<file path="src/rtl/rs_hs_pipeline_pkg.sv">
// Shared definitions for the pipelined FIFO-handshake relay chain:
// storage style encodings, physical depth sizing and pointer wrap helper.
package rs_hs_pipeline_pkg;

  localparam int MEM_STYLE_LUT = 0;
  localparam int MEM_STYLE_REG = 1;

  // Physical entries: producer-visible depth, grace margin, plus a small slack.
  function automatic int real_depth(input int depth, input int grace);
    return grace + depth + 32'sd4;
  endfunction

  // Pointer increment that wraps at an arbitrary (non power-of-two) limit.
  function automatic int unsigned next_ptr(input int unsigned ptr, input int unsigned limit);
    int unsigned nxt;
    if (ptr == limit - 32'd1) begin
      nxt = 32'd0;
    end else begin
      nxt = ptr + 32'd1;
    end
    return nxt;
  endfunction

endpackage

</file>
<file path="src/rtl/rs_hs_pipeline_tail_mem.sv">
// Storage array for the relay-chain tail FIFO: one synchronous write port,
// one asynchronous read port; MEM_STYLE picks the ram_style attribute.
module rs_hs_pipeline_tail_mem
  import rs_hs_pipeline_pkg::*;
#(
  parameter int DATA_WIDTH = 32,
  parameter int REAL_DEPTH = 33,
  parameter int ADDR_WIDTH = 6,
  parameter int MEM_STYLE  = MEM_STYLE_LUT
) (
  input  logic                  clk,
  input  logic                  we,
  input  logic [ADDR_WIDTH-1:0] waddr,
  input  logic [DATA_WIDTH-1:0] wdata,
  input  logic [ADDR_WIDTH-1:0] raddr,
  output logic [DATA_WIDTH-1:0] rdata
);

  if (MEM_STYLE == MEM_STYLE_REG) begin : g_reg
    (* ram_style = "registers" *) logic [DATA_WIDTH-1:0] mem [REAL_DEPTH];

    // Write port
    always_ff @(posedge clk) begin
      if (we) begin
        mem[waddr] <= wdata;
      end
    end

    assign rdata = mem[raddr];
  end else begin : g_lut
    (* ram_style = "distributed" *) logic [DATA_WIDTH-1:0] mem [REAL_DEPTH];

    // Write port
    always_ff @(posedge clk) begin
      if (we) begin
        mem[waddr] <= wdata;
      end
    end

    assign rdata = mem[raddr];
  end

endmodule

</file>
<file path="src/rtl/rs_hs_pipeline_tail_fifo.sv">
// Tail stage of the relay chain: circular buffer whose if_full_n drops
// GRACE_PERIOD entries early so in-flight words are still absorbed losslessly.
module rs_hs_pipeline_tail_fifo
  import rs_hs_pipeline_pkg::*;
#(
  parameter int DATA_WIDTH   = 32,
  parameter int DEPTH        = 24,
  parameter int GRACE_PERIOD = 5,
  parameter int MEM_STYLE    = MEM_STYLE_LUT,
  parameter int REAL_DEPTH   = real_depth(DEPTH, GRACE_PERIOD),
  parameter int ADDR_WIDTH   = $clog2(REAL_DEPTH),
  parameter int COUNT_WIDTH  = $clog2(REAL_DEPTH + 1),
  parameter int FULL_THRESH  = REAL_DEPTH - GRACE_PERIOD
) (
  input  logic                   clk,
  input  logic                   reset,
  input  logic                   if_write,
  input  logic [DATA_WIDTH-1:0]  if_din,
  output logic                   if_full_n,
  input  logic                   if_read,
  output logic [DATA_WIDTH-1:0]  if_dout,
  output logic                   if_empty_n,
  output logic [COUNT_WIDTH-1:0] occupancy,
  output logic                   overflow
);

  if ((GRACE_PERIOD >= REAL_DEPTH) || (DEPTH < 1)) begin : g_param_err
    $error("rs_hs_pipeline_tail_fifo: need GRACE_PERIOD < REAL_DEPTH and DEPTH >= 1");
  end

  localparam logic [COUNT_WIDTH-1:0] CNT_ZERO   = {COUNT_WIDTH{1'b0}};
  localparam logic [COUNT_WIDTH-1:0] CNT_ONE    = COUNT_WIDTH'(1);
  localparam logic [COUNT_WIDTH-1:0] CNT_FULL   = COUNT_WIDTH'(REAL_DEPTH);
  localparam logic [COUNT_WIDTH-1:0] CNT_THRESH = COUNT_WIDTH'(FULL_THRESH);

  logic [ADDR_WIDTH-1:0]  wr_ptr_q, wr_ptr_d;
  logic [ADDR_WIDTH-1:0]  rd_ptr_q, rd_ptr_d;
  logic [COUNT_WIDTH-1:0] count_q, count_d;
  logic                   full_n_q, full_n_d;
  logic                   empty_n_q, empty_n_d;
  logic                   overflow_q, overflow_d;
  logic                   rd_en;
  logic                   wr_en;

  // Next-state: if_full_n is intentionally absent from wr_en; only physical space gates writes.
  always_comb begin
    rd_en    = if_read & (count_q != CNT_ZERO);
    wr_en    = if_write & ((count_q != CNT_FULL) | rd_en);
    count_d  = count_q;
    wr_ptr_d = wr_ptr_q;
    rd_ptr_d = rd_ptr_q;

    case ({wr_en, rd_en})
      2'b10:   count_d = count_q + CNT_ONE;
      2'b01:   count_d = count_q - CNT_ONE;
      default: count_d = count_q;
    endcase

    if (wr_en) begin
      wr_ptr_d = ADDR_WIDTH'(next_ptr(32'(wr_ptr_q), unsigned'(REAL_DEPTH)));
    end else begin
      wr_ptr_d = wr_ptr_q;
    end

    if (rd_en) begin
      rd_ptr_d = ADDR_WIDTH'(next_ptr(32'(rd_ptr_q), unsigned'(REAL_DEPTH)));
    end else begin
      rd_ptr_d = rd_ptr_q;
    end

    full_n_d   = (count_d < CNT_THRESH);
    empty_n_d  = (count_d != CNT_ZERO);
    overflow_d = overflow_q | (if_write & ~wr_en);
  end

  // State registers with synchronous reset
  always_ff @(posedge clk) begin
    if (reset) begin
      wr_ptr_q   <= {ADDR_WIDTH{1'b0}};
      rd_ptr_q   <= {ADDR_WIDTH{1'b0}};
      count_q    <= CNT_ZERO;
      full_n_q   <= 1'b1;
      empty_n_q  <= 1'b0;
      overflow_q <= 1'b0;
    end else begin
      wr_ptr_q   <= wr_ptr_d;
      rd_ptr_q   <= rd_ptr_d;
      count_q    <= count_d;
      full_n_q   <= full_n_d;
      empty_n_q  <= empty_n_d;
      overflow_q <= overflow_d;
    end
  end

  rs_hs_pipeline_tail_mem #(
    .DATA_WIDTH(DATA_WIDTH),
    .REAL_DEPTH(REAL_DEPTH),
    .ADDR_WIDTH(ADDR_WIDTH),
    .MEM_STYLE (MEM_STYLE)
  ) u_mem (
    .clk  (clk),
    .we   (wr_en & ~reset),
    .waddr(wr_ptr_q),
    .wdata(if_din),
    .raddr(rd_ptr_q),
    .rdata(if_dout)
  );

  assign if_full_n  = full_n_q;
  assign if_empty_n = empty_n_q;
  assign occupancy  = count_q;
  assign overflow   = overflow_q;

endmodule

</file>
<file path="config.mk">
export PLATFORM = ihp-sg13g2
export DESIGN_NAME = rs_hs_pipeline_tail_fifo
export DESIGN_NICKNAME = d
export VERILOG_FILES = /design/src/rtl/rs_hs_pipeline_pkg.sv /design/src/rtl/rs_hs_pipeline_tail_mem.sv /design/src/rtl/rs_hs_pipeline_tail_fifo.sv
export SDC_FILE = /design/constraint.sdc
export NUM_CORES = 1
export LEC_CHECK = 0
export BUFFER_PORTS_ARGS = -buffer_cell sg13g2_buf_2
export CAP_MARGIN = 10
export CORE_MARGIN = 20
export CORE_UTILIZATION = 30
export CTS_CLUSTER_DIAMETER = 60
export DETAILED_ROUTE_END_ITERATION = 8
export SYNTH_ARGS = -nofsm -noshare
export SYNTH_HDL_FRONTEND = slang
export SYNTH_HIERARCHICAL = 1
export SYNTH_SLANG_ARGS = --single-unit
</file>
<file path="constraint.sdc">
create_clock -name clk -period 2.2 [get_ports clk]
set_clock_uncertainty 0.1 [all_clocks]
set_input_delay 0.22 -clock clk [delete_from_list [all_inputs] [get_ports clk]]
set_output_delay 0.22 -clock clk [all_outputs]
set_load 0.01 [all_outputs]
</file>
==> reports/metrics.csv, run 1 <==
stage,metric,value,unit
cts,clk buf depth,4,
final_layout,synthesis-to-finish area growth,22.6,%
sta,pins over their fanout limit,2,
final_layout,Layout Nets,5600,
drt,drt wl/cell,35.1,um
logic_synthesis,Syn. warnings,4,
setup_path,Worst Path Required,1.88,ns
outcome,violations in the final reports,"max-fanout violations, negative setup slack",
logic_synthesis,Synth top cells by count,"1077 x dfrbpq_1, 1064 x mux2_1, 507 x o21ai_1, 476 x nand2b_1, 167 x mux4_1",
final_layout,"Core Util, Final",0.371,
run,maxcap violations,0,
final_layout,share of layout cells above drive strength 1,0.131,
drt,routed vias/inst,5.85,
final_layout,footprint of the multi-input gates,0.0365,mm^2
sta,fmax,433,MHz
floorplanning,starting density of the core,0.303,
setup_path,end point of the critical path,if_dout[6],
sta,Slew Limit Fails,0,
logic_synthesis,"Primary FF master, synth",dfrbpq_1,
logic_synthesis,synthesized area,0.0968,mm^2
sta,Tmin final,2.31,ns
placement,Post-DP HPWL,144000,um
logic_synthesis,register bit total from synthesis,1077,
setup_path,r2r worst-path depth,10,
floorplanning,Die Span X,608,um
setup_path,slowest cell on the critical path,dfrbpq_2,
drt,DRT antenna net count,0,
floorplanning,tap cells,0,
global_route,vias in the first global route,35470,
cts,Clock Sink Count,1077,
logic_synthesis,most numerous cell in the Yosys netlist,dfrbpq_1,
floorplanning,I/O pin cnt,77,
cts,cts bufs inserted,196,
drt,via count,32844,
setup_path,Reg-to-Reg Start,occupancy[4]$_SDFF_PP0_,
sta,Tightest Pin Transition,0.495,ns
setup_path,"Cell Chain, Critical Path","buf_16, buf_8, buf_1, o21ai_1, mux4_1, mux4_1, o21ai_1, buf_2",
min_path,Hold WC Path Type,reg -> reg,
logic_synthesis,leading post-synthesis cells by cell area,"dfrbpq_1 55%, mux2_1 20%, mux4_1 6.6%",
logic_synthesis,register area share after synthesis,0.545,
setup_path,crit end category,output pin,
logic_synthesis,Netlist cell types,38,
cts,H-tree Lvls,5,
cts,Clock Latency Late Sink,0.42,ns
setup_path,flop2flop setup slack,0.16,ns
global_route,largest net degree at the start of global routing,17,
sta,Final period util,1.05,
placement,gpl congestion,0.460,
global_route,initial antenna violation count,1,
sta,Worst slew margin,0.803,
floorplanning,Die Y,608,um
logic_synthesis,Cells after Synth,3948,
power,Pleak,13.5,uW
power,PwrDens,471,mW/mm^2
floorplanning,FP Rows,149,
drt,Iter 0 DRT Violations,1548,
setup_path,crit-path max FO,8,
cts,Worst-path clk slew,0.02,ns
floorplanning,total die area,0.370,mm^2
logic_synthesis,top cell type's share of synthesized area,0.545,
cts,clk root buf,buf_16,
sta,final setup violation count,25,
placement,port buffer count,76,
sta,Worst Slack Setup Final,-0.110,ns
global_route,gr ovfl total,0,
setup_path,"Arr. time, crit path",1.99,ns
cts,CTS tree,done,
drt,final WL,197000,um
sta,RSZ-0062 raised after global routing,yes,
logic_synthesis,"area leader, netlist",dfrbpq_1,
global_route,first-pass GRT wire length,287000,um
setup_path,Worst Setup Start Kind,flip-flop,
power,maximum vdd drop,0.0179,V
outcome,status,finished with violations,
final_layout,FILL cells,19026,
setup_path,largest stage delay on the critical path,0.28,ns
final_layout,Reg area,0.0528,mm^2
placement,Place WS,-0.0942,ns
floorplanning,Core Region,0.320,mm^2
drt,drt drc,0,
setup_path,Worst Setup SP,rd_ptr_q[0]$_SDFFE_PP0P_,
drt,drt pass-1 iters,5,
global_route,total track usage,0.0675,
setup_path,critical path type,reg -> out,
logic_synthesis,syn_area_per_cell,24.5,um^2
setup_path,Worst R2R End,u_mem/g_lut.mem[13][7]$_DFFE_PP_,
sta,Final Hold Fails,0,
-- per-layer routing --
layer | share of wire | global-route usage | wire, um | up-vias
Metal3 | 0.47 | 0.117 | 93300 | 374
Metal4 | 0.013 | 0.000232 | 2650 | 14
Metal2 | 0.51 | 0.155 | 101000 | 15263
Metal1 | - | - | - | 17193
Metal5 | 0.00049 | 0 | 96 | -
-- critical path: cells and delay by family (launching register included) --
family                 cells  cell delay (ns)
buffers and inverters      4             0.52
DFF                        1             0.28
muxes                      2             0.49
AOI/OAI and AO/OA          2             0.29
-- report_power, final --
part	switching, uW	internal, uW	total (uW)
combinational	3060	3830	6900
clock	6690	14500	21200
sequential	281	27500	27800
total	10000	45800	55900
-- cell usage in the layout, fill, tap and decap left out, types with 28 or more instances in the layout --
cell type,synthesis,layout
mux2_1,1064,1064
buf_2,26,223
buf_8,147,114
dfrbpq_1,1077,1073
inv_1,13,28
nand2b_1,476,475
mux4_1,167,167
buf_16,29,284
buf_1,141,268
buf_4,95,77
nand2_1,51,51
nor2_1,41,38
tiehi,2,1077
o21ai_1,507,507
dlygate4sd3_1,0,35
-- cell type report --
cell class / count / share of cell area
inverter: 13 / 0.000612
timing repair buffer: 782 / 0.0956
tie: 1077 / 0.0659
clock inverter: 28 / 0.00159
clock buffer: 219 / 0.0834
sequential: 1077 / 0.445
antenna: 3 / 0.000138
multi-input combinational: 2417 / 0.308
-- logic make-up (layout without fill, tap and decap cells) --
kind of cell	Yosys count	in the layout	synth area share
multiplexers	1233	1233	0.266
flip-flops	1077	1077	0.545
AND/OR/NAND/NOR	641	641	0.0594
AO/OA/AOI/OAI	533	533	0.0504
buffers and inverters	452	1042	0.0776
XOR/XNOR	10	10	0.00150
other	2	1080	0.000150
-- per-stage QoR --
| step | power (uW) | std cells | hold WS (ns) | setup TNS (ns) | cell area (um^2) |
|---|---|---|---|---|---|
| floorplan | 32400 | 5023 | 0.187 | 0 | 105000 |
| global route | 57400 | 5613 | 0.124 | -8.49 | 119000 |
| global placement | 33200 | 5287 | 0.175 | -1.52 | 104000 |
| CTS | 55600 | 5601 | 0.101 | -6.13 | 118000 |
| detailed placement | 33300 | 5288 | 0.181 | -1.95 | 104000 |
| finish | 55900 | 5616 | 0.181 | -1.28 | 119000 |
-- timing repair --
| item | CTS | global route |
|---|---|---|
| hold endpoints to repair | 322 | 0 |
| cloned | 0 | 0 |
| setup endpoints to repair | 35 | 69 |
| resized for setup | 344 | 93 |
| setup buffers | 33 | 21 |
| hold buffers | 35 | 0 |
| pin swaps | 29 | 42 |
-- flip-flops by register name, indices dropped and copies added (netlist names) --
signal	cells
if_full_n	1
occupancy	6
u_mem/g_lut.mem	1056
overflow	1
if_empty_n	1
rd_ptr_q	6
wr_ptr_q	6
-- worst min path at each step --
stage	startpoint	end	slack (ns)	depth (start not counted)
after CTS	if_din[27]	u_mem/g_lut.mem[20][27]$_DFFE_PP_	0.10	3
after global routing	if_din[27]	u_mem/g_lut.mem[20][27]$_DFFE_PP_	0.12	3
final	overflow$_SDFF_PP0_	overflow$_SDFF_PP0_	0.18	2
after global placement	overflow$_SDFF_PP0_	overflow$_SDFF_PP0_	0.18	2
after detailed placement	overflow$_SDFF_PP0_	overflow$_SDFF_PP0_	0.18	2
after floorplan	overflow$_SDFF_PP0_	overflow$_SDFF_PP0_	0.19	2
No activity file was read; power rests on OpenSTA's default activity.
==> inputs of run 2 (changes only) <==
==> constraint.sdc (replaced) <==
create_clock -name clk -period 2.2 [get_ports clk]
set_clock_uncertainty 0.1 [all_clocks]
set_input_delay 0.22 -clock clk [delete_from_list [all_inputs] [get_ports clk]]
set_output_delay 0.22 -clock clk [all_outputs]
set_load 0.05 [all_outputs]
==> run 2 against run 1 <==
Effect of this change:
- power is 0.38% higher
- largest cell class unchanged
- non-clock buffer count is 18 lower
- setup slack better by 0.013 ns
- global-route usage hardly changed
- the run still ends with max-fanout violations, negative setup slack unresolved
- hold slack better by 0.030 ns
- register-to-register slack better by 0.05 ns
- critical path type unchanged
- clock power hardly changed
- die area stayed put
- wire length is 0.54% lower
- combinational power is 4.5% higher
==> reports/metrics.csv, run 2 (same netlist as run 1, synthesis figures left out) <==
stage,metric,value,unit,change
drt,drt drc,0,,unchanged
drt,via count,32748,,was 32844
global_route,largest net degree at the start of global routing,17,,unchanged
global_route,initial antenna violation count,1,,unchanged
cts,Clock Latency Late Sink,0.43,ns,was 0.42 ns
power,PwrDens,473,mW/mm^2,was 471 mW/mm^2
global_route,first-pass GRT wire length,284000,um,was 287000 um
final_layout,synthesis-to-finish area growth,22.5,%,was 22.6%
setup_path,largest stage delay on the critical path,0.24,ns,was 0.28 ns
setup_path,Worst R2R End,u_mem/g_lut.mem[6][19]$_DFFE_PP_,,was u_mem/g_lut.mem[13][7]$_DFFE_PP_
final_layout,"leading cell type in the layout, fill and taps excluded",tiehi,,unchanged
outcome,status,finished with violations,,unchanged
setup_path,Worst Path Buf+Inv,6,,was 4
final_layout,number of diodes,0,,was 3
floorplanning,Die Y,608,um,unchanged
setup_path,"Cell Chain, Critical Path","buf_16, buf_16, buf_16, buf_16, nand2b_1, o21ai_1, mux4_1, mux4_1, o21ai_1, buf_2, buf_8",,"was buf_16, buf_8, buf_1, o21ai_1, mux4_1, mux4_1, o21ai_1, buf_2"
setup_path,crit-path max FO,8,,unchanged
power,Pleak,13.5,uW,about the same
floorplanning,I/O pin cnt,77,,unchanged
placement,gpl congestion,0.461,,was 0.460
sta,Tmin final,2.30,ns,was 2.31 ns
floorplanning,Die Span X,608,um,unchanged
sta,final setup violation count,29,,was 25
sta,Worst Slack Setup Final,-0.0973,ns,was -0.110 ns
final_layout,"commonest cells after routing, fill and taps aside","1077 x tiehi, 1076 x dfrbpq_1, 1064 x mux2_1",,"was 1077 x tiehi, 1073 x dfrbpq_1, 1064 x mux2_1"
global_route,vias in the first global route,34845,,was 35470
drt,Iter 0 DRT Violations,1347,,was 1548
setup_path,slowest cell on the critical path,dfrbpq_2,,unchanged
floorplanning,total die area,0.370,mm^2,unchanged
sta,Tightest Pin Transition,0.333,ns,was 0.495 ns
sta,Final Hold Fails,0,,unchanged
setup_path,Worst Setup Start Kind,flip-flop,,unchanged
setup_path,Top delay family on crit path,buffers and inverters,,unchanged
cts,Worst-path clk slew,0.02,ns,about the same
power,Net Switching,10300,uW,was 10000 uW
setup_path,"Arr. time, crit path",1.98,ns,was 1.99 ns
min_path,Hold WC Path Type,reg -> reg,,unchanged
outcome,violations in the final reports,"max-fanout violations, negative setup slack",,unchanged
floorplanning,starting density of the core,0.303,,unchanged
drt,Metal2 wire length,102000,um,was 101000 um
final_layout,flip-flop count of the largest register after layout,1056,,unchanged
drt,routed vias/inst,5.85,,about the same
sta,WHS,0.211,ns,was 0.181 ns
setup_path,Reg-to-Reg Start,occupancy[4]$_SDFF_PP0_,,unchanged
global_route,gr ovfl total,0,,unchanged
drt,final WL,196000,um,was 197000 um
drt,drt pass-1 iters,4,,was 5
run,maxcap violations,0,,unchanged
placement,port buffer count,76,,unchanged
cts,clk root buf,buf_16,,unchanged
cts,H-tree Lvls,5,,unchanged
final_layout,Finished Layout Cells,5598,,was 5616
setup_path,critical path type,reg -> out,,unchanged
placement,Place WS,-0.273,ns,was -0.0942 ns
sta,RSZ-0062 raised after global routing,yes,,unchanged
cts,Clock Sink Count,1077,,unchanged
sta,Worst slew margin,0.867,,was 0.803
cts,cts bufs inserted,196,,unchanged
setup_path,"most used cell, CP",buf_16,,
power,internal power,45700,uW,was 45800 uW
cts,clk buf depth,4,,unchanged
power,logic gate share of total power,0.128,,was 0.123
placement,Post-DP HPWL,143000,um,was 144000 um
power,sequential share of power,0.496,,was 0.498
drt,DRT antenna net count,0,,unchanged
drt,drt wl/cell,35.0,um,was 35.1 um
final_layout,Layout Nets,5582,,was 5600
setup_path,end point of the critical path,if_dout[4],,was if_dout[6]
drt,Metal3 wire length,91600,um,was 93300 um
global_route,total track usage,0.0671,,was 0.0675
floorplanning,Core Region,0.320,mm^2,unchanged
power,Clk pwr share,0.376,,was 0.379
sta,Slew Limit Fails,0,,unchanged
drt,Metal4 routed WL,2820,um,was 2650 um
sta,Final period util,1.04,,was 1.05
power,Net Sw Frac,0.184,,was 0.180
setup_path,Levels on crit path,11,,was 8
setup_path,Worst Setup SP,rd_ptr_q[0]$_SDFFE_PP0P_,,unchanged
setup_path,crit end category,output pin,,unchanged
power,maximum vdd drop,0.0121,V,was 0.0179 V
floorplanning,tap cells,0,,unchanged
setup_path,r2r worst-path depth,10,,unchanged
final_layout,Top reg by flops,u_mem/g_lut.mem,,unchanged
setup_path,Worst Path Required,1.88,ns,about the same
sta,fmax,435,MHz,was 433 MHz
setup_path,flop2flop setup slack,0.21,ns,was 0.16 ns
sta,pins over their fanout limit,1,,was 2
floorplanning,FP Rows,149,,unchanged
cts,CTS tree,done,,unchanged
placement,dpl cells,5286,,was 5288
final_layout,share of layout cells above drive strength 1,0.133,,was 0.131
[run 2: changes by cell type in the layout (fill, tap and decap cells not counted), moves of 2 or more]
cell / previous run / this run
antennanp: 3 / 0
buf_1: 268 / 243
buf_16: 284 / 270
buf_2: 223 / 180
buf_4: 77 / 116
buf_8: 114 / 139
dfrbpq_1: 1073 / 1076
dfrbpq_2: 4 / 1
nand2_1: 51 / 49
nand2_2: 0 / 2
[run 2: layout make-up]
type                    instances  area [um^2]
clock inverters                30          209
clock buffers                 220         9850
flip-flops and latches       1077        52800
tie cells                    1077         7820
repair buffers                764        11300
fillers                     19029       201000
inverters                      13         70.8
multi-input cells            2417        36500
[run 2: worst min-delay path by stage]
stage                                            from                           endpoint  slack (ns)  cells past startpoint
global placement                  overflow$_SDFF_PP0_                overflow$_SDFF_PP0_        0.17                      2
finish              u_mem/g_lut.mem[27][25]$_DFFE_PP_  u_mem/g_lut.mem[27][25]$_DFFE_PP_        0.21                      1
CTS                                         if_din[8]    u_mem/g_lut.mem[1][8]$_DFFE_PP_        0.14                      3
detailed placement                overflow$_SDFF_PP0_                overflow$_SDFF_PP0_        0.18                      2
global route                               if_din[18]  u_mem/g_lut.mem[24][18]$_DFFE_PP_        0.09                      3
floorplan           u_mem/g_lut.mem[19][10]$_DFFE_PP_  u_mem/g_lut.mem[19][10]$_DFFE_PP_        0.20                      1
[run 2: worst reg2reg max path: stages, from the launching register on]
cell,delay (ns)
dfrbpq_1,0.18
or4_1,0.12
o21ai_1,0.11
nor2_2,0.22
nor2b_2,0.25
nand3_1,0.15
buf_1,0.14
nor2_2,0.09
buf_8,0.13
buf_2,0.19
mux2_1,0.20
[run 2: power by group through the flow]
stage / clock (uW) / combinational, uW / sequential, uW
5_1_grt: 22000 / 7800 / 27900
6_report: 21100 / 7210 / 27800
3_5_place_dp: 0 / 5770 / 28000
3_3_place_gp: 0 / 5720 / 28000
2_1_floorplan: 0 / 4880 / 28000
4_1_cts: 21200 / 6730 / 27800
[run 2: per-layer routing]
layer,up-vias,part of all wire,global-route usage
Metal2,15180,0.52,0.156
Metal1,17184,-,-
Metal4,0,0.014,0.000464
Metal3,384,0.47,0.115
Metal5,-,0,0
[run 2: repair_timing]
action,CTS,global route
setup buffers,18,13
hold buffers,36,0
endpoints found under the hold margin,277,0
resized for setup,311,97
endpoints found under the setup margin,177,32
pin swaps,33,33
[run 2: stage by stage]
stage / power (uW) / setup TNS, ns / area, um^2 / util
2_1_floorplan: 32800 / 0 / 105000 / -
3_3_place_gp: 33700 / -11.77 / 105000 / 0.327
3_5_place_dp: 33800 / -25.48 / 105000 / 0.327
4_1_cts: 55700 / -7.14 / 117000 / 0.367
5_1_grt: 57600 / -10.13 / 119000 / 0.371
6_report: 56100 / -1.22 / 119000 / 0.371
